This design was run with modified .lib files in place of the original ASAP7 PDK's. Gate delays, capacitances and power were changed (see the excerpt below), so these are not the results of the original ASAP7. The PDK's .lef, .gds and wire RC files are unchanged.

==> src/rtl/gpu_10gbetx_snap_capture.sv <==
// gpu_10gbetx_snap_capture: arms from a software ctrl word, optionally waits for a trigger,
// then writes a fixed-depth burst of TX words into a snapshot BRAM and reports done/count.
module gpu_10gbetx_snap_capture #(
    parameter int ADDR_WIDTH = 11,
    parameter int DATA_WIDTH = 64
) (
    input  logic                  user_clk,
    input  logic                  user_rst,
    input  logic [31:0]           ctrl,
    input  logic [DATA_WIDTH-1:0] din,
    input  logic                  din_valid,
    input  logic                  trig,
    output logic [ADDR_WIDTH-1:0] bram_addr,
    output logic [DATA_WIDTH-1:0] bram_din,
    output logic                  bram_we,
    output logic [31:0]           status
);
    typedef enum logic [1:0] {IDLE, ARMED, CAPTURE, DONE} state_t;
    localparam logic [ADDR_WIDTH:0] LAST = {1'b0, {ADDR_WIDTH{1'b1}}};
    state_t                  state_q, state_d;
    logic [ADDR_WIDTH:0]     count_q, count_d;
    logic                    arm_prev_q;
    logic                    we_q, we_d;
    logic [ADDR_WIDTH-1:0]   addr_q, addr_d;
    logic [DATA_WIDTH-1:0]   din_q, din_d;
    logic [31:0]             status_q, status_d;
    logic                    arm_edge, clear, qual, go, accept;
    assign arm_edge = ctrl[0] & ~arm_prev_q;
    assign clear    = ctrl[3];
    assign qual     = ctrl[2] ? din_valid : 1'b1;
    assign go       = ~ctrl[1] | trig;
    // The ARMED cycle that sees go already offers its din as the first sample.
    assign accept   = ~clear & ~arm_edge & qual &
                      ((state_q == CAPTURE) | ((state_q == ARMED) & go));
    always_ff @(posedge user_clk) begin
        if (user_rst) begin
            state_q    <= IDLE;
            count_q    <= '0;
            arm_prev_q <= 1'b1;
            we_q       <= 1'b0;
            addr_q     <= '0;
            din_q      <= '0;
            status_q   <= '0;
        end else begin
            state_q    <= state_d;
            count_q    <= count_d;
            arm_prev_q <= ctrl[0];
            we_q       <= we_d;
            addr_q     <= addr_d;
            din_q      <= din_d;
            status_q   <= status_d;
        end
    end
    always_comb begin
        state_d = state_q;
        if (clear)
            state_d = IDLE;
        else if (arm_edge)
            state_d = ARMED;
        else if (state_q == ARMED && go)
            state_d = CAPTURE;
        else if (state_q == CAPTURE && accept && count_q == LAST)
            state_d = DONE;
    end
    always_comb begin
        count_d  = (clear | arm_edge) ? '0 : count_q + (ADDR_WIDTH+1)'(accept);
        we_d     = accept;
        addr_d   = accept ? count_q[ADDR_WIDTH-1:0] : addr_q;
        din_d    = accept ? din : din_q;
        status_d = '0;
        status_d[31] = (state_q == DONE);
        status_d[30] = (state_q == ARMED) | (state_q == CAPTURE);
        status_d[ADDR_WIDTH:0] = count_q;
    end
    assign bram_we   = we_q;
    assign bram_addr = addr_q;
    assign bram_din  = din_q;
    assign status    = status_q;
endmodule

==> config.mk <==
export PLATFORM = asap7
export DESIGN_NAME = gpu_10gbetx_snap_capture
export DESIGN_NICKNAME = d
export VERILOG_FILES = /design/src/rtl/gpu_10gbetx_snap_capture.sv
export SDC_FILE = /design/constraint.sdc
export NUM_CORES = 1
export LEC_CHECK = 0
export BUFFER_PORTS_ARGS = -buffer_cell BUFx2_ASAP7_75t_R
export CORE_AREA = 1 1 12.4 12.6
export CORNER = TC
export DETAILED_ROUTE_END_ITERATION = 10
export DIE_AREA = 0 0 13.4 13.6
export GPL_TIMING_DRIVEN = 0
export PLACE_DENSITY = 0.95
export SYNTH_ARGS = -nofsm -noshare
export SYNTH_HDL_FRONTEND = slang
export SYNTH_SLANG_ARGS = --single-unit
export TC_NLDM_LIB_FILES = /design/modified/asap7sc7p5t_AO_RVT_TT_nldm_211120.lib /design/modified/asap7sc7p5t_INVBUF_RVT_TT_nldm_220122.lib /design/modified/asap7sc7p5t_OA_RVT_TT_nldm_211120.lib /design/modified/asap7sc7p5t_SIMPLE_RVT_TT_nldm_211120.lib /design/modified/asap7sc7p5t_SEQ_RVT_TT_nldm_220123.lib
==> constraint.sdc <==
# times in ps, capacitances in fF
create_clock -name user_clk -period 690 [get_ports user_clk]
set_input_delay 69 -clock user_clk [delete_from_list [all_inputs] [get_ports user_clk]]
set_output_delay 69 -clock user_clk [all_outputs]
set_load 5 [all_outputs]
==> asap7_excerpts/config.mk <==
# Excerpt of asap7/config.mk
# A value set with ?= is a default, which the design's own settings replace.
export DONT_USE_CELLS          = *x1p*_ASAP7* *xp*_ASAP7*
export DONT_USE_CELLS          += SDF* ICG*
export MIN_ROUTING_LAYER       ?= M2
export MIN_CLK_ROUTING_LAYER   ?= M4
export MAX_ROUTING_LAYER       ?= M7
==> asap7_excerpts/tech.lef <==
# Excerpt of asap7/lef/asap7_tech_1x_201209.lef
LAYER M1
  TYPE ROUTING ;
  DIRECTION VERTICAL ;
  PITCH 0.036 ;
  WIDTH 0.018 ;
END M1
LAYER M2
  TYPE ROUTING ;
  DIRECTION HORIZONTAL ;
  WIDTH 0.018 ;
  PITCH 0.045 0.036 ;
END M2
LAYER M3
  TYPE ROUTING ;
  DIRECTION VERTICAL ;
  PITCH 0.036 ;
  WIDTH 0.018 ;
END M3
LAYER M4
  TYPE ROUTING ;
  DIRECTION HORIZONTAL ;
  PITCH 0.048 ;
  WIDTH 0.024 ;
END M4
LAYER M5
  TYPE ROUTING ;
  DIRECTION VERTICAL ;
  PITCH 0.048 ;
  WIDTH 0.024 ;
END M5
LAYER M6
  TYPE ROUTING ;
  DIRECTION HORIZONTAL ;
  PITCH 0.064 ;
  WIDTH 0.032 ;
END M6
LAYER M7
  TYPE ROUTING ;
  DIRECTION VERTICAL ;
  PITCH 0.064 ;
  WIDTH 0.032 ;
  TYPE ROUTING ;
  DIRECTION VERTICAL ;
END M7
# Excerpt of asap7/lef/asap7sc7p5t_28_R_1x_220121a.lef
SITE asap7sc7p5t
  CLASS CORE ;
  SIZE 0.054 BY 0.270 ;
END asap7sc7p5t
==> asap7_excerpts/setRC.tcl <==
# Excerpt of asap7/setRC.tcl
# Resistance in kohm and capacitance in fF, per um of wire. Final timing uses extracted values instead.
set_layer_rc -layer M2 -resistance 4.62311E-02 -capacitance 1.84542E-01
set_layer_rc -layer M3 -resistance 3.63251E-02 -capacitance 1.53955E-01
set_layer_rc -layer M4 -resistance 2.03083E-02 -capacitance 1.89434E-01
set_layer_rc -layer M5 -resistance 1.93005E-02 -capacitance 1.71593E-01
set_layer_rc -layer M6 -resistance 1.18619E-02 -capacitance 1.76146E-01
set_layer_rc -layer M7 -resistance 1.25311E-02 -capacitance 1.47030E-01
set_wire_rc -signal -resistance 3.23151E-02 -capacitance 1.73323E-01
set_wire_rc -clock -resistance 5.13971E-02 -capacitance 1.44549E-01
==> asap7_excerpts/modified/cells.lib <==
/* modified .lib: these are not the original PDK's values */
/* Excerpt of the modified library that the flow read. It holds, for a selection of cell families,
   the type with the most total area after synthesis of the first run. Some cells of the worst setup
   path after layout of the first run are included. Delay tables are given for some arcs of that
   path, cut to the rows and columns near its slews and loads. The other tables are samples, cut to
   their first index points. All files have the units and conditions of the first. Everything else
   is left out. */
/* /design/modified/asap7sc7p5t_AO_RVT_TT_nldm_211120.lib (modified) */
library (asap7sc7p5t_AO_RVT_TT_nldm_211120) {
  delay_model : table_lookup;
  capacitive_load_unit (1,ff);
  leakage_power_unit : "1pW";
  time_unit : "1ps";
  voltage_unit : "1V";
  input_threshold_pct_fall : 50;
  input_threshold_pct_rise : 50;
  nom_voltage : 0.7;
  output_threshold_pct_fall : 50;
  output_threshold_pct_rise : 50;
  slew_lower_threshold_pct_fall : 10;
  slew_lower_threshold_pct_rise : 10;
  slew_upper_threshold_pct_fall : 90;
  slew_upper_threshold_pct_rise : 90;
  lu_table_template (delay_template_7x7_x1) {
    variable_1 : input_net_transition;
    variable_2 : total_output_net_capacitance;
  }
  cell (AO31x2_ASAP7_75t_R) {
    area : 0.23328;
    leakage_power () {
      value : 192.949;
    }
    pin (Y) {
      direction : output;
      function : "(A1 * A2 * A3) + (B)";
      timing () {
        related_pin : "A1";
        timing_sense : positive_unate;
        timing_type : combinational;
        cell_rise (delay_template_7x7_x1) {
          index_1 ("5, 10, 20");
          index_2 ("1.44, 2.88, 5.76");
          values ( \
            "22.8389, 26.9141, 33.9748", \
            "24.3339, 28.4007, 35.4612", \
            "27.6612, 31.7236, 38.7744" \
          );
        }
      }
    }
    pin (A1) {
      direction : input;
      capacitance : 0.886048;
    }
    pin (A2) {
      direction : input;
      capacitance : 0.824752;
    }
    pin (A3) {
      direction : input;
      capacitance : 0.81652;
    }
    pin (B) {
      direction : input;
      capacitance : 0.72942;
    }
  }
}
/* /design/modified/asap7sc7p5t_INVBUF_RVT_TT_nldm_220122.lib (modified) */
library (asap7sc7p5t_INVBUF_RVT_TT_nldm_211120) {
  lu_table_template (delay_template_7x7_x1) {
    variable_1 : input_net_transition;
    variable_2 : total_output_net_capacitance;
  }
  power_lut_template (power_template_7x7_x1) {
    variable_1 : input_transition_time;
    variable_2 : total_output_net_capacitance;
  }
  cell (BUFx2_ASAP7_75t_R) {
    area : 0.0729;
    leakage_power () {
      value : 106.412;
    }
    pin (Y) {
      direction : output;
      function : "A";
      internal_power () {
        related_pin : "A";
        rise_power (power_template_7x7_x1) {
          index_1 ("5, 10");
          index_2 ("1.44, 2.88");
          values ( \
            "0.177269, 0.185746", \
            "0.173551, 0.181324" \
          );
        }
      }
    }
    pin (A) {
      direction : input;
      capacitance : 0.528936;
    }
  }
  cell (BUFx6f_ASAP7_75t_R) {
    area : 0.1458;
    pin (Y) {
      direction : output;
      function : "A";
      timing () {
        related_pin : "A";
        timing_sense : positive_unate;
        timing_type : combinational;
        cell_rise (delay_template_7x7_x1) {
          index_1 ("10, 20");
          index_2 ("2.88, 5.76");
          values ( \
            "14.6137, 16.7644", \
            "17.5557, 19.6977" \
          );
        }
      }
    }
    pin (A) {
      direction : input;
      capacitance : 1.19084;
    }
  }
  cell (INVx1_ASAP7_75t_R) {
    area : 0.04374;
    leakage_power () {
      value : 45.5313;
    }
    pin (Y) {
      direction : output;
      function : "!A";
      timing () {
        related_pin : "A";
        timing_sense : negative_unate;
        timing_type : combinational;
        cell_rise (delay_template_7x7_x1) {
          index_1 ("5, 10");
          index_2 ("0.72, 1.44");
          values ( \
            "6.42365, 9.15236", \
            "8.0904, 10.8028" \
          );
        }
      }
    }
    pin (A) {
      direction : input;
      capacitance : 0.681921;
    }
  }
}
/* /design/modified/asap7sc7p5t_OA_RVT_TT_nldm_211120.lib (modified) */
library (asap7sc7p5t_OA_RVT_TT_nldm_211120) {
  lu_table_template (delay_template_7x7_x1) {
    variable_1 : input_net_transition;
    variable_2 : total_output_net_capacitance;
  }
  power_lut_template (power_template_7x7_x1) {
    variable_1 : input_transition_time;
    variable_2 : total_output_net_capacitance;
  }
  cell (OA211x2_ASAP7_75t_R) {
    area : 0.11664;
    leakage_power () {
      value : 129.926;
    }
    pin (Y) {
      direction : output;
      function : "(A1 * B * C) + (A2 * B * C)";
      timing () {
        related_pin : "A2";
        timing_sense : positive_unate;
        timing_type : combinational;
        cell_rise (delay_template_7x7_x1) {
          index_1 ("5, 10, 20, 40");
          index_2 ("1.44, 2.88, 5.76");
          values ( \
            "19.9838, 23.2041, 28.5898", \
            "21.016, 24.2435, 29.6235", \
            "23.3927, 26.6444, 32.0186", \
            "27.7744, 30.9825, 36.3702" \
          );
        }
      }
      internal_power () {
        related_pin : "C";
        when : "(!A1 * A2 * B)";
        rise_power (power_template_7x7_x1) {
          index_1 ("5, 10, 20");
          index_2 ("1.44, 2.88");
          values ( \
            "0.237186, 0.244977", \
            "0.234702, 0.242668", \
            "0.232933, 0.240288" \
          );
        }
      }
    }
    pin (A1) {
      direction : input;
      capacitance : 0.37095;
    }
    pin (A2) {
      direction : input;
      capacitance : 0.39285;
    }
    pin (B) {
      direction : input;
      capacitance : 0.299297;
    }
    pin (C) {
      direction : input;
      capacitance : 0.307385;
    }
  }
}
/* /design/modified/asap7sc7p5t_SIMPLE_RVT_TT_nldm_211120.lib (modified) */
library (asap7sc7p5t_SIMPLE_RVT_TT_nldm_211120) {
  lu_table_template (delay_template_7x7_x1) {
    variable_1 : input_net_transition;
    variable_2 : total_output_net_capacitance;
  }
  cell (AND2x2_ASAP7_75t_R) {
    area : 0.08748;
    leakage_power () {
      value : 68.9016;
    }
    pin (Y) {
      direction : output;
      function : "(A * B)";
    }
    pin (A) {
      direction : input;
      capacitance : 0.381828;
    }
    pin (B) {
      direction : input;
      capacitance : 0.415794;
    }
  }
  cell (AND5x1_ASAP7_75t_R) {
    area : 0.11664;
    pin (Y) {
      direction : output;
      function : "(A * B * C * D * E)";
      timing () {
        related_pin : "D";
        timing_sense : positive_unate;
        timing_type : combinational;
        cell_rise (delay_template_7x7_x1) {
          index_1 ("10, 20, 40");
          index_2 ("5.76, 11.52");
          values ( \
            "66.14, 91.5529", \
            "68.0861, 93.5106", \
            "71.4096, 96.831" \
          );
        }
      }
    }
    pin (A) {
      direction : input;
      capacitance : 0.407209;
    }
    pin (B) {
      direction : input;
      capacitance : 0.369453;
    }
    pin (C) {
      direction : input;
      capacitance : 0.36872;
    }
    pin (D) {
      direction : input;
      capacitance : 0.369857;
    }
    pin (E) {
      direction : input;
      capacitance : 0.398969;
    }
  }
  cell (NAND2x1_ASAP7_75t_R) {
    area : 0.08748;
    leakage_power () {
      value : 80.2872;
    }
    pin (Y) {
      direction : output;
      function : "(!A) + (!B)";
      timing () {
        related_pin : "A";
        timing_sense : negative_unate;
        timing_type : combinational;
        cell_rise (delay_template_7x7_x1) {
          index_1 ("5, 10");
          index_2 ("0.72, 1.44");
          values ( \
            "9.6507, 12.4074", \
            "11.246, 14.0932" \
          );
        }
      }
    }
    pin (A) {
      direction : input;
      capacitance : 0.712932;
    }
    pin (B) {
      direction : input;
      capacitance : 0.713038;
    }
  }
  cell (NOR2x1_ASAP7_75t_R) {
    area : 0.08748;
    leakage_power () {
      value : 58.2646;
    }
    pin (Y) {
      direction : output;
      function : "(!A * !B)";
    }
    pin (A) {
      direction : input;
      capacitance : 0.981333;
    }
    pin (B) {
      direction : input;
      capacitance : 0.996836;
    }
  }
  cell (NOR3x2_ASAP7_75t_R) {
    area : 0.2916;
    pin (Y) {
      direction : output;
      function : "(!A * !B * !C)";
      timing () {
        related_pin : "C";
        timing_sense : negative_unate;
        timing_type : combinational;
        cell_rise (delay_template_7x7_x1) {
          index_1 ("20, 40, 80");
          index_2 ("2.88, 5.76");
          values ( \
            "17.5122, 22.8501", \
            "20.675, 26.5238", \
            "24.7792, 31.5763" \
          );
        }
      }
    }
    pin (A) {
      direction : input;
      capacitance : 2.60959;
    }
    pin (B) {
      direction : input;
      capacitance : 2.55206;
    }
    pin (C) {
      direction : input;
      capacitance : 2.35423;
    }
  }
  cell (OR2x2_ASAP7_75t_R) {
    area : 0.08748;
    leakage_power () {
      value : 112.639;
    }
    pin (Y) {
      direction : output;
      function : "(A) + (B)";
      timing () {
        related_pin : "A";
        timing_sense : positive_unate;
        timing_type : combinational;
        cell_fall (delay_template_7x7_x1) {
          index_1 ("20, 40");
          index_2 ("2.88, 5.76");
          values ( \
            "26.7047, 31.6518", \
            "30.7731, 35.7747" \
          );
        }
      }
    }
    pin (A) {
      direction : input;
      capacitance : 0.496583;
    }
    pin (B) {
      direction : input;
      capacitance : 0.510349;
    }
  }
  cell (OR5x2_ASAP7_75t_R) {
    area : 0.13122;
    pin (Y) {
      direction : output;
      function : "(A) + (B) + (C) + (D) + (E)";
      timing () {
        related_pin : "E";
        timing_sense : positive_unate;
        timing_type : combinational;
        cell_fall (delay_template_7x7_x1) {
          index_1 ("10, 20, 40");
          index_2 ("5.76, 11.52");
          values ( \
            "61.0526, 72.2989", \
            "62.6885, 73.9576", \
            "65.4701, 76.74" \
          );
        }
      }
    }
    pin (A) {
      direction : input;
      capacitance : 0.506763;
    }
    pin (B) {
      direction : input;
      capacitance : 0.460088;
    }
    pin (C) {
      direction : input;
      capacitance : 0.458281;
    }
    pin (D) {
      direction : input;
      capacitance : 0.459769;
    }
    pin (E) {
      direction : input;
      capacitance : 0.496069;
    }
  }
  cell (TIELOx1_ASAP7_75t_R) {
    area : 0.04374;
    leakage_power () {
      value : 0.943686;
    }
    pin (L) {
      direction : output;
      function : "0";
    }
  }
}
/* /design/modified/asap7sc7p5t_SEQ_RVT_TT_nldm_220123.lib (modified) */
library (asap7sc7p5t_SEQ_RVT_TT_nldm_220123) {
  lu_table_template (delay_template_7x7) {
    variable_1 : input_net_transition;
    variable_2 : total_output_net_capacitance;
  }
  power_lut_template (passive_power_template_7x1) {
    variable_1 : input_transition_time;
  }
  cell (DFFHQNx1_ASAP7_75t_R) {
    area : 0.2916;
    leakage_power () {
      value : 114.868;
    }
    pin (QN) {
      direction : output;
      function : "IQN";
      timing () {
        related_pin : "CLK";
        timing_sense : non_unate;
        timing_type : rising_edge;
        cell_fall (delay_template_7x7) {
          index_1 ("20, 40");
          index_2 ("2.88, 5.76");
          values ( \
            "55.0007, 65.6903", \
            "59.8406, 70.532" \
          );
        }
      }
    }
    pin (CLK) {
      direction : input;
      capacitance : 0.365547;
      internal_power () {
        when : "(!D * !QN)";
        fall_power (passive_power_template_7x1) {
          index_1 ("5, 10");
          values ( \
            "0.550884, 0.547589" \
          );
        }
      }
    }
    pin (D) {
      direction : input;
      capacitance : 0.430293;
    }
    ff (IQN,IQNN) {
      clocked_on : "CLK";
      next_state : "!D";
    }
  }
}
(results with the modified .lib)
Yosys cells after proc, flatten, opt, wreduce, memory -nomap -nowiden
Cells that the tools add are included.
{"block": "word_totals", "reg_bits": 123, "latch_bits": 0, "mem_bits_rw": 0, "mem_bits_ro": 0, "word_cells": 39, "n_memories": 0}
{"block": "classes", "add_sub_neg": 1, "multipliers": 0, "div": 0, "n_lt_le_gt_ge": 0, "n_eq_ne": 4, "shifts": 0, "mux": 4, "bitwise": 13, "reduce_logical": 8}
{"operator": "adder 12 x 1 -> 12 bit", "n": 1}
{"operator": "equality test 12 x 11 -> 1 bit (second input constant)", "n": 1}
{"operator": "bitwise AND 1 bit", "n": 5}
{"operator": "equality test 2 bit (second input constant)", "n": 2}
{"operator": "2-to-1 mux 2 bit", "n": 2}
{"operator": "inverter 1 bit", "n": 4}
{"operator": "bitwise OR 1 bit", "n": 4}
{"operator": "OR reduction 2 bit", "n": 2}
{"operator": "logical AND 1 bit", "n": 3}
{"operator": "nonzero test 3 bit", "n": 1}
{"operator": "OR reduction 3 bit", "n": 1}
{"operator": "equality test 2 x 1 -> 1 bit (second input constant)", "n": 1}
{"operator": "2-to-1 mux 1 bit", "n": 2}
{"operator": "nonzero test 2 bit", "n": 1}

Depth between registers and ports, before layout
Gate-level depths: netlist of the first run.
{"block": "logic_depth", "depth_word": 11, "mapped_depth": 7, "mapped_depth_nobuf": 5}

Least setup slack after synthesis of the first run
No wires, ideal clock.
{"block": "synth_path", "kind": "reg2reg", "from": "reg count_q[0]", "to": "reg state_q[0]", "t_arrival_ps": 236.2, "setup_slack_ps": 444.9, "path_stages_with_launch": 7, "period_less_slack_ps": 245.1, "path_cell_list": "DFFHQNx1 > OR2x2 > OR5x2 > NOR3x2 > AND5x1 > OA211x2 > BUFx6f"}
{"block": "synth_between", "elab_chain_cells": 3}
{"element": "start, declared", "line_no": "21", "source": "logic [ADDR_WIDTH:0] count_q, count_d;"}
{"element": "start signal, assigned", "line_no": "46", "source": "count_q <= count_d;"}
{"element": "equality test 12 x 11 -> 1 bit", "line_no": "62", "source": "else if (state_q == CAPTURE && accept && count_q == LAST)"}
{"element": "logical AND 1 bit", "line_no": "62"}
{"element": "nonzero test 3 bit (no line)"}
{"element": "end signal, assigned", "line_no": "45", "source": "state_q <= state_d;"}
{"element": "end, declared", "line_no": "20", "source": "state_t state_q, state_d;"}
No other way between the ends.
A chain may end at the register's enable or synchronous reset.

Final worst setup path of the first run
Same ends and word-level chain as after synthesis.

The excerpt's cells in the synthesized netlist of the first run
{"cell_type": "DFFHQNx1", "n": 105, "area_um2": 30.618}
{"cell_type": "OA211x2", "n": 84, "area_um2": 9.798}
{"cell_type": "BUFx2", "n": 133, "area_um2": 9.696}
{"cell_type": "OR2x2", "n": 66, "area_um2": 5.774}
{"cell_type": "INVx1", "n": 104, "area_um2": 4.549}
{"cell_type": "NAND2x1", "n": 17, "area_um2": 1.487}
{"cell_type": "NOR2x1", "n": 15, "area_um2": 1.312}
{"cell_type": "AO31x2", "n": 2, "area_um2": 0.467}
{"cell_type": "AND2x2", "n": 4, "area_um2": 0.350}
{"cell_type": "NOR3x2", "n": 1, "area_um2": 0.292}
{"cell_type": "BUFx6f", "n": 1, "area_um2": 0.146}
{"cell_type": "OR5x2", "n": 1, "area_um2": 0.131}
{"cell_type": "AND5x1", "n": 1, "area_um2": 0.117}
{"cell_type": "TIELOx1", "n": 1, "area_um2": 0.044}
{"cell_type": "types not in the excerpt (9)", "n": 30, "area_um2": 3.076}
{"cell_type": "total", "n": 565, "area_um2": 67.855}

Cell delays on the worst setup path of the routed design of the first run
Loads are pin plus wire capacitance. Wire resistance can move a delay away from a plain table lookup.
{"block": "layout_path_start", "kind": "reg2reg", "launch_clock_arrival_ps": 55.5}
{"cell_type": "DFFHQNx1", "arc": "CLK->QN", "edge_in_out": "rise->fall", "input_wire_delay_ps": 0.0, "input_transition_ps": 21.4, "fanout": 5, "load_cap_fF": 4.22, "cell_delay_ps": 60.0}
{"cell_type": "OR2x2", "arc": "A->Y", "edge_in_out": "fall->fall", "input_wire_delay_ps": 0.6, "input_transition_ps": 39.3, "fanout": 4, "load_cap_fF": 2.98, "cell_delay_ps": 30.7}
{"cell_type": "OR5x2", "arc": "E->Y", "edge_in_out": "fall->fall", "input_wire_delay_ps": 0.2, "input_transition_ps": 14.8, "fanout": 6, "load_cap_fF": 6.18, "cell_delay_ps": 62.2}
{"cell_type": "NOR3x2", "arc": "C->Y", "edge_in_out": "fall->rise", "input_wire_delay_ps": 1.2, "input_transition_ps": 34.0, "fanout": 4, "load_cap_fF": 3.18, "cell_delay_ps": 20.2}
{"cell_type": "AND5x1", "arc": "D->Y", "edge_in_out": "rise->rise", "input_wire_delay_ps": 0.4, "input_transition_ps": 22.3, "fanout": 1, "load_cap_fF": 0.60, "cell_delay_ps": 45.7}
{"cell_type": "OA211x2", "arc": "A2->Y", "edge_in_out": "rise->rise", "input_wire_delay_ps": 0.1, "input_transition_ps": 16.9, "fanout": 1, "load_cap_fF": 1.27, "cell_delay_ps": 22.3}
{"cell_type": "BUFx6f", "arc": "A->Y", "edge_in_out": "rise->rise", "input_wire_delay_ps": 0.1, "input_transition_ps": 10.5, "fanout": 1, "load_cap_fF": 0.49, "cell_delay_ps": 13.0}
{"block": "layout_capture", "t_arrival_ps": 312.2, "required_time_ps": 736.9, "setup_slack_ps": 424.6}

(results with the modified .lib)
==> summary.txt, run 1 <==
Floorplanning
  – Num rows: 42
  – Die width: 13.4 µm
  – Area of the core: 129 µm²
  – I/O Pins: 208
  – Initial Util: 0.528
  – DIE AREA: 182 µm²
  – Die Ht: 13.6 µm

Drt
  – Via/cell ratio: 5.92
  – Routed WL per cell: 1.64 µm
  – M3 wire len: 622 µm
  – Drt drc: 0
  – Routed Antenna Nets: 0
  – Routed M2 length: 504 µm
  – DRT iter0 DRCs: 139
  – Via count: 4964
  – Total Wirelength: 1.38 mm
  – 1st-pass router iterations: 4
  – M4 wire len: 138 µm

Final layout
  – Commonest non-fill, non-tap cell in the layout: BUFx2
  – Post-layout utilization of the core: 0.652
  – Register area: 30.6 µm²
  – Fin nets: 853
  – Most frequent cells in the layout: BUFx2, INVx1, DFFHQNx1, OA211x2, OR2x2
  – Area of the multi-input gates: 22.7 µm²
  – # fillers: 697
  – Antenna cells: 0
  – Area Overhead vs Synth: 23.6%
  – Fraction of layout cells with a size suffix above 1: 0.623
  – Final instance area: 83.8 µm²

Pwr
  – Reg power frac: 0.635
  – Switching Power: 0.0000605 W
  – Pwr Density: 3310 mW/mm²
  – Total internal power: 0.000217 W
  – Clk network pwr share: 0.257
  – Total leakage power: 66.6 nW
  – Switch share: 0.218
  – Combinational fraction of design power: 0.108
  – VDD IR max: 1.46 mV

Placement
  – HPWL Detailed: 1.08 mm
  – Placer Congestion: 0.565
  – Placed Area: 82.7 µm²
  – Port bufs: 160

CTS
  – CTS Buffer Depth: 2
  – Worst-skew pair later-pin latency: 56 ps
  – CTS tree: done
  – CTS Sinks: 105
  – Post-CTS Setup Bufs: 0
  – Number of cells upsized or downsized after cts: 0
  – Clk pin slew, worst setup/hold paths: 22 ps
  – H-Tree Depth: 3
  – Cts hold-fix bufs: 0
  – Number of buffers created by CTS: 9
  – Clock root buffer: BUFx4

STA
  – RSZ-0062 raised after global routing: no
  – Worst-Margin Slew: 66.6 ps
  – WHS: 29.2 ps
  – Worst Skew: 3.65 ps
  – Relative slew slack: 0.792
  – Final min period: 265 ps
  – Period utilisation layout: 0.385
  – Fin Setup TNS: 0 ps
  – Hold Violations, Final: 0
  – Pins Over Slew Limit: 0
  – Setup violations, final: 0
  – Fmax achieved: 3.77 GHz

Worst setup path
  – R2R Setup Slk: 425 ps
  – Data arrival time of the worst path: 312 ps
  – WS Path Type: flip-flop to flip-flop
  – Reg2Reg Launch Point: count_q[0]
  – Crit path from: count_q[0]
  – Critical path launch point type: flip-flop
  – Worst Path Max Fanout: 6
  – Worst EP required: 737 ps
  – CP Capture Type: flip-flop

GRT
  – First-pass GRT wire length: 2.18 mm
  – Vias in the first global route: 4797
  – Total Routing Usage GR: 0.0945
  – Largest net degree at the start of global routing: 15
  – GRT overflow: 0

Flow run
  – Max_cap viols: 0

Hold path
  – Hold crit path type: primary input to flip-flop
  – Min-delay src: user_rst

Synth
  – Syn Std Cell Area: 67.9 µm²
  – Synth cell types: 23
  – Synthesized flop and latch total: 105
  – Post-synthesis sequential area ratio: 0.451
  – Syn Area/Cell: 0.120 µm²
  – Ys Warns: 1
  – Instance count of the mapped netlist: 565

Status
  – Status: completed
[state kept, by name, indices dropped and copies added, names as in the netlist]
name	count
status	14
bram_din	64
state_q	2
count_q	12
arm_prev_q	1
bram_addr	11
bram_we	1
[cell families (layout without fill, tap and decap cells)]
logic type	count (synthesis)	in the layout	synth area share
buffers and inverters	239	412	0.213
AND/OR/NAND/NOR	117	117	0.155
flip-flops	105	105	0.451
AO/OA/AOI/OAI	103	103	0.179
other	1	18	0.000645
[path summary, 6_finish.rpt]
path | depth (start not counted) | to
worst max-delay path | 6 | state_q[0]
worst min-delay path | 2 | status[0]
worst max register to register | 6 | state_q[0]
worst min register to register | 1 | status[10]
[power groups by stage]
stage	Clock, W	Combinational [W]	Sequential, W
global route	0.0000784	0.0000313	0.000176
floorplan	0	0.0000193	0.000183
global placement	0	0.0000297	0.000183
CTS	0.0000729	0.0000299	0.000176
finish	0.0000713	0.0000299	0.000176
detailed placement	0	0.0000298	0.000183
[routing by layer]
layer  vias to the layer above  part of all wire  global-route usage
M6                           0                 0                   0
M1                        2023                 -                   -
M5                           0             0.081              0.0508
M2                        2489              0.37               0.203
M7                           -                 0                   0
M4                         127              0.10              0.0321
M3                         325              0.45               0.180
[cells in the mapped netlist]
library cell / instances / share of area
AND2x2: 4 / 0.0052
AND3x1: 4 / 0.0052
AND5x1: 1 / 0.0017
AO21x1: 1 / 0.0013
AO31x2: 2 / 0.0069
AOI211x1: 1 / 0.0026
AOI21x1: 2 / 0.0034
BUFx2: 133 / 0.14
BUFx3: 1 / 0.0013
BUFx6f: 1 / 0.0021
DFFHQNx1: 105 / 0.45
INVx1: 104 / 0.067
NAND2x1: 17 / 0.022
NOR2x1: 15 / 0.019
NOR3x2: 1 / 0.0043
OA211x2: 84 / 0.14
OA21x2: 7 / 0.011
OAI21x1: 6 / 0.010
OR2x2: 66 / 0.085
OR3x1: 6 / 0.0077
OR4x1: 2 / 0.0030
OR5x2: 1 / 0.0019
TIELOx1: 1 / 0.00064
[through the flow]
stage,instances,power (W),setup slack (ps)
CTS,839,0.000279,426
global route,839,0.000285,415
finish,839,0.000277,425
detailed placement,826,0.000213,407
floorplan,582,0.000202,445
global placement,826,0.000213,407
[area by class of cell]
class / instances / share of cell area
plain buffers: 135 / 0.118
repair buffers: 160 / 0.139
clock buffers: 10 / 0.0118
clock inverters: 3 / 0.00157
multi-input cells: 220 / 0.271
tie cells: 18 / 0.00939
well taps: 84 / 0.0292
inverters: 104 / 0.0543
flip-flops and latches: 105 / 0.365
[critical path: stages (launching register included)]
cell,delay [ps]
DFFHQNx1,60
OR2x2,31
OR5x2,62
NOR3x2,20
AND5x1,46
OA211x2,22
BUFx6f,13
Note: power is estimated with default switching activity, not from simulation.
==> run 2, diff against run 1 <==
--- a/config.mk
+++ b/config.mk
@@ -5,13 +5,14 @@
 export SDC_FILE = /design/constraint.sdc
 export NUM_CORES = 1
 export LEC_CHECK = 0
+export ABC_AREA = 1
 export BUFFER_PORTS_ARGS = -buffer_cell BUFx2_ASAP7_75t_R
-export CORE_AREA = 1 1 12.4 12.6
+export CORE_AREA = 1 1 13.5 13.7
 export CORNER = TC
 export DETAILED_ROUTE_END_ITERATION = 10
-export DIE_AREA = 0 0 13.4 13.6
+export DIE_AREA = 0 0 14.5 14.7
 export GPL_TIMING_DRIVEN = 0
-export PLACE_DENSITY = 0.95
+export PLACE_DENSITY = 0.87
 export SYNTH_ARGS = -nofsm -noshare
 export SYNTH_HDL_FRONTEND = slang
 export SYNTH_SLANG_ARGS = --single-unit
==> constraint.sdc (replaced) <==
# times in ps, capacitances in fF
create_clock -name user_clk -period 230 [get_ports user_clk]
set_input_delay 23 -clock user_clk [delete_from_list [all_inputs] [get_ports user_clk]]
set_output_delay 23 -clock user_clk [all_outputs]
set_load 5 [all_outputs]
(results with the modified .lib)
==> summary.txt, run 2 <==
Worst setup path
  – R2R Path End: count_q[7]
  – Reg2Reg Launch Point: state_q[0]
  – Largest incremental delay on the critical path: 61 ps
  – CP Capture Type: flip-flop
  – Worst Path Max Fanout: 5
  – R2R Setup Slk: 2 ps
  – Crit path from: state_q[0]
  – Cells along the critical path: INVx2 -> NAND2x2 -> OAI21x1 -> BUFx3 -> NAND3x2 -> NOR2x2 -> NAND2x2 -> XOR2x2 -> NOR2x2
  – Data arrival time of the worst path: 274 ps
  – Crit path max-delay family: simple AND/OR/NAND/NOR gates
  – Critical path launch point type: flip-flop
  – Worst EP required: 276 ps
  – WS Path Type: flip-flop to flip-flop
  – R2r worst-path depth: 9
  – Worst path buffer plus inverter count: 2
  – Critical-path top delay cell: DFFHQNx1

Final layout
  – Area of the multi-input gates: 24.4 µm²
  – Fin nets: 925
  – Commonest non-fill, non-tap cell in the layout: BUFx2
  – Area Overhead vs Synth: 30.5%
  – Fraction of layout cells with a size suffix above 1: 0.527
  – # fillers: 793
  – Most frequent cells in the layout: BUFx2, INVx1, DFFHQNx1, NAND2x1, OA211x2
  – Final instance area: 91.5 µm²
  – Antenna cells: 0
  – Max reg flops: 64
  – Register area: 30.6 µm²

GRT
  – First-pass GRT wire length: 2.20 mm
  – Total Routing Usage GR: 0.0809
  – GRT overflow: 0
  – Vias in the first global route: 4703
  – Largest net degree at the start of global routing: 17

STA
  – Fmax achieved: 4.39 GHz
  – Period utilisation layout: 0.991
  – Final min period: 228 ps
  – Post-route worst setup slack: 2.15 ps
  – Pins Over Slew Limit: 0
  – Worst-Margin Slew: 52.3 ps
  – Relative slew slack: 0.836
  – RSZ-0062 raised after global routing: yes
  – Hold Violations, Final: 0
  – Setup violations, final: 0
  – Worst Skew: 3.28 ps

Floorplanning
  – Die Ht: 14.7 µm
  – Num rows: 46
  – DIE AREA: 213 µm²
  – Initial Util: 0.453
  – Area of the core: 155 µm²
  – Die width: 14.5 µm
  – I/O Pins: 208

Drt
  – Via count: 5106
  – 1st-pass router iterations: 3
  – Total Wirelength: 1.48 mm
  – DRT iter0 DRCs: 76
  – Drt drc: 0
  – Routed Antenna Nets: 0
  – Routed WL per cell: 1.60 µm
  – Via/cell ratio: 5.54

Synth
  – Most frequent cell after synthesis: INVx1
  – Synth Flop Type: DFFHQNx1
  – Synth cell count leaders: INVx1, DFFHQNx1, NAND2x1
  – Instance count of the mapped netlist: 578
  – Top-area cell type share of the netlist area: 0.437
  – Cell taking the most area after synthesis: DFFHQNx1
  – Ys Warns: 1
  – Synth cell types: 26
  – Syn Area/Cell: 0.121 µm²
  – Post-synthesis sequential area ratio: 0.437
  – Syn Std Cell Area: 70.1 µm²
  – Top post-synthesis cells by area: DFFHQNx1, OA211x2, NAND2x1
  – Async set-reset flop share out of synthesis: 0
  – Synthesized flop and latch total: 105

CTS
  – Number of buffers created by CTS: 9
  – Worst-skew pair later-pin latency: 56 ps
  – CTS tree: done
  – CTS Buffer Depth: 2
  – H-Tree Depth: 3
  – Clock root buffer: BUFx4
  – CTS Sinks: 105
  – Clk pin slew, worst setup/hold paths: 23 ps

Placement
  – Port bufs: 160
  – Pre-CTS WS: 0.615 ps
  – Placed Area: 85.2 µm²
  – Placer Congestion: 0.563
  – HPWL Detailed: 1.08 mm

Hold path
  – Hold Crit Depth: 3
  – Hold crit path type: primary input to flip-flop
  – Min-delay src: user_rst
  – Hold Path End: status[1]

Pwr
  – Total leakage power: 72.3 nW
  – Pwr Density: 9730 mW/mm²
  – VDD IR max: 3.01 mV

Status
  – Status: completed

Flow run
  – Max_cap viols: 0
==> run 2: layout make-up <==
cell class,count,share of cell area
well taps,92,0.0293
plain buffers,110,0.105
repair buffers,225,0.182
clock inverters,4,0.00287
inverters,121,0.0581
multi-input cells,235,0.267
clock buffers,11,0.0132
tie cells,18,0.00860
flip-flops and latches,105,0.335
==> run 2: layer usage <==
metal | global-route usage | vias to the layer above | routed length [µm]
M1 | - | 2156 | -
M2 | 0.176 | 2542 | 565
M3 | 0.150 | 302 | 664
M4 | 0.0313 | 106 | 148
M5 | 0.0409 | 0 | 99
M6 | 0 | 0 | 0
M7 | 0 | - | 0
==> run 2: worst min-delay path, delay by kind of cell <==
| family | cells | cell delay [ps] |
|---|---|---|
| buf+inv | 2 | 37 |
| simple gates | 1 | 11 |
==> run 2: metrics by stage <==
step                cells   util  hold slack, ps  setup TNS, ps  total power, W
floorplan             595      -            28.7              0        0.000614
global placement      847  0.550            46.5              0        0.000645
detailed placement    847  0.550            46.3              0        0.000645
CTS                   867  0.562           0.260              0        0.000881
global route          921  0.591          0.0332           -148        0.000917
finish                921  0.591            3.36              0        0.000891
==> run 2: power by group <==
| group | total [W] | leakage (nW) | internal, W | switching, W |
|---|---|---|---|---|
| combinational | 0.000112 | 59.4 | 0.0000605 | 0.0000518 |
| sequential | 0.000529 | 11.5 | 0.000525 | 0.00000390 |
| clock | 0.000250 | 1.38 | 0.000102 | 0.000148 |
| total | 0.000891 | 72.3 | 0.000687 | 0.000204 |
==> run 2: kinds of logic (layout without fill, tap and decap cells) <==
| logic type | after synthesis | count (layout) | synth area share |
|---|---|---|---|
| AO/OA/AOI/OAI | 95 | 95 | 0.156 |
| AND/OR/NAND/NOR | 139 | 139 | 0.186 |
| buffers and inverters | 237 | 471 | 0.219 |
| flip-flops | 105 | 105 | 0.437 |
| XOR/XNOR | 1 | 1 | 0.00229 |
| other | 1 | 18 | 0.000624 |
==> run 2: how the worst max path moves through the flow <==
stage | to | slack, ps | depth (start not counted)
after floorplan | bram_addr[0] | 21 | 8
after global placement | bram_din[4] | 2 | 8
after detailed placement | bram_addr[9] | 0.6 | 8
after CTS | bram_din[27] | 0.3 | 8
after global routing | count_q[7] | -6 | 9
final | count_q[7] | 2 | 9
==> run 2: timing repair <==
action                     4_1_cts  5_1_grt
resized for setup                4       10
pin swaps                        1        8
setup endpoints to repair       60       72
cloned                           0        2
setup buffers                    1        8
hold buffers                     4       50
hold endpoints to repair         7       50
==> run 3, diff against run 2 <==
==> constraint.sdc (replaced) <==
# times in ps, capacitances in fF
create_clock -name user_clk -period 230 [get_ports user_clk]
set_input_delay 11.5 -clock user_clk [delete_from_list [all_inputs] [get_ports user_clk]]
set_output_delay 11.5 -clock user_clk [all_outputs]
set_load 5 [all_outputs]
(results with the modified .lib)
==> summary.txt, run 3 (synthesis results as in run 2) <==
Final layout
  – Final instance area: 93.2 µm²
  – Post-layout utilization of the core: 0.602
  – Register area: 30.6 µm²
  – Max reg flops: 64
  – Area Overhead vs Synth: 33.0%
  – # fillers: 786
  – Most frequent cells in the layout: BUFx2, INVx1, DFFHQNx1, NAND2x1, OA211x2
  – Fin nets: 948
  – Area of the multi-input gates: 24.2 µm²
  – Final cell count without fillers: 944
  – Antenna cells: 0
  – Commonest non-fill, non-tap cell in the layout: BUFx2
  – Fraction of layout cells with a size suffix above 1: 0.536

Pwr
  – VDD IR max: 3.26 mV
  – Clk network pwr share: 0.278
  – Total internal power: 0.000692 W
  – Pwr Density: 9630 mW/mm²
  – Switch share: 0.229
  – Combinational fraction of design power: 0.133
  – Total leakage power: 73.9 nW
  – Reg power frac: 0.588
  – Switching Power: 0.000206 W
  – Total Power: 0.000898 W

Floorplanning
  – I/O Pins: 208
  – Die Ht: 14.7 µm
  – Die width: 14.5 µm
  – DIE AREA: 213 µm²
  – Num rows: 46
  – Initial Util: 0.453
  – Area of the core: 155 µm²

Placement
  – Port bufs: 160
  – Placer Congestion: 0.563
  – DP Cell Count: 847
  – Placed Area: 85.2 µm²
  – HPWL Detailed: 1.08 mm

CTS
  – H-Tree Depth: 3
  – CTS tree: done
  – CTS Sinks: 105
  – Clk pin slew, worst setup/hold paths: 23 ps
  – Clock root buffer: BUFx4
  – Number of buffers created by CTS: 9
  – Worst-skew pair later-pin latency: 56 ps
  – CTS Buffer Depth: 2

Worst setup path
  – R2R Setup Slk: 2 ps
  – R2r worst-path depth: 9
  – Data arrival time of the worst path: 274 ps
  – CP Capture Type: flip-flop
  – Worst Path Max Fanout: 5
  – Critical-path top delay cell: DFFHQNx1
  – Cells along the critical path: INVx2 -> NAND2x2 -> OAI21x1 -> BUFx3 -> NAND3x2 -> NOR2x2 -> NAND2x2 -> XOR2x2 -> NOR2x2
  – Critical path launch point type: flip-flop
  – Reg2Reg Launch Point: state_q[0]
  – Worst EP required: 276 ps
  – WS Path Type: flip-flop to flip-flop
  – R2R Path End: count_q[7]
  – Largest incremental delay on the critical path: 61 ps

Drt
  – Total Wirelength: 1.54 mm
  – Routed Antenna Nets: 0
  – Routed M2 length: 588 µm
  – M4 wire len: 152 µm
  – M3 wire len: 704 µm
  – 1st-pass router iterations: 3
  – Via count: 5302
  – Via/cell ratio: 5.62
  – Drt drc: 0
  – Routed WL per cell: 1.63 µm
  – DRT iter0 DRCs: 96

STA
  – Period utilisation layout: 0.993
  – Relative slew slack: 0.837
  – Hold Violations, Final: 0
  – Worst-Margin Slew: 52.3 ps
  – RSZ-0062 raised after global routing: yes
  – Setup violations, final: 0
  – Final min period: 228 ps
  – Pins Over Slew Limit: 0
  – Worst Skew: 3.31 ps
  – Fmax achieved: 4.38 GHz

Hold path
  – Hold Path End: arm_prev_q
  – Min-delay src: ctrl[0]
  – Hold Crit Depth: 5
  – Hold crit path type: primary input to flip-flop

GRT
  – Vias in the first global route: 5137
  – Total Routing Usage GR: 0.0884
  – GRT overflow: 0
  – First-pass GRT wire length: 2.42 mm
  – Largest net degree at the start of global routing: 17

Status
  – Status: completed

Flow run
  – Max_cap viols: 0
==> run 3: cell count changes in the layout (fill, tap and decap cells not counted), sizes merged <==
cell / before / now
BUF: 346 / 369
==> run 3: final cells by class <==
type,count,share of cell area
clock buffers,11,0.0130
repair buffers,249,0.198
plain buffers,109,0.104
inverters,121,0.0572
clock inverters,4,0.00281
well taps,92,0.0288
multi-input cells,235,0.260
tie cells,18,0.00844
flip-flops and latches,105,0.328
==> run 3: critical path: cells and delay by family (launching register included) <==
kind / cells / cell delay (ps)
simple gates: 5 / 83
flops: 1 / 61
buf+inv: 2 / 33
xor+xnor: 1 / 25
compound gates: 1 / 12
==> run 3: power by group through the flow <==
stage / Combinational (W) / Sequential, W / Clock [W]
floorplan: 0.0000640 / 0.000550 / 0
global placement: 0.0000942 / 0.000550 / 0
detailed placement: 0.0000947 / 0.000551 / 0
CTS: 0.000116 / 0.000528 / 0.000256
global route: 0.000125 / 0.000529 / 0.000270
finish: 0.000120 / 0.000529 / 0.000250
==> run 3: repair_timing <==
action                     4_1_cts  5_1_grt
gates cloned                     0        3
pin swaps                        1       12
hold buffers                    70        6
setup endpoints to repair       60       74
setup buffers                    1        9
gates resized for setup          4       12
hold endpoints to repair        75        6
==> run 3: per-layer routing <==
| metal | GRT usage | vias up | part of all wire |
|---|---|---|---|
| M2 | 0.192 | 2670 | 0.38 |
| M7 | 0 | - | 0 |
| M4 | 0.0281 | 104 | 0.099 |
| M1 | - | 2202 | - |
| M6 | 0 | 0 | 0 |
| M5 | 0.0374 | 0 | 0.062 |
| M3 | 0.174 | 326 | 0.46 |
==> run 3: metrics by stage <==
step	setup TNS [ps]	worst slack [ps]	hold slack, ps
after global placement	0	1.69	35.0
after CTS	0	0.292	0.957
final	0	1.67	3.18
after global routing	-162	-6.14	0.374
after detailed placement	0	0.615	34.8
after floorplan	0	20.6	17.2
==> run 3: worst max path at each step <==
stage	from	to	slack [ps]	depth (start not counted)
2_1_floorplan	state_q[0]	bram_addr[0]	21	8
6_report	state_q[0]	count_q[7]	2	9
3_3_place_gp	state_q[0]	bram_din[4]	2	8
5_1_grt	state_q[1]	count_q[7]	-6	9
4_1_cts	state_q[0]	bram_din[27]	0.3	8
3_5_place_dp	state_q[0]	bram_addr[9]	0.6	8
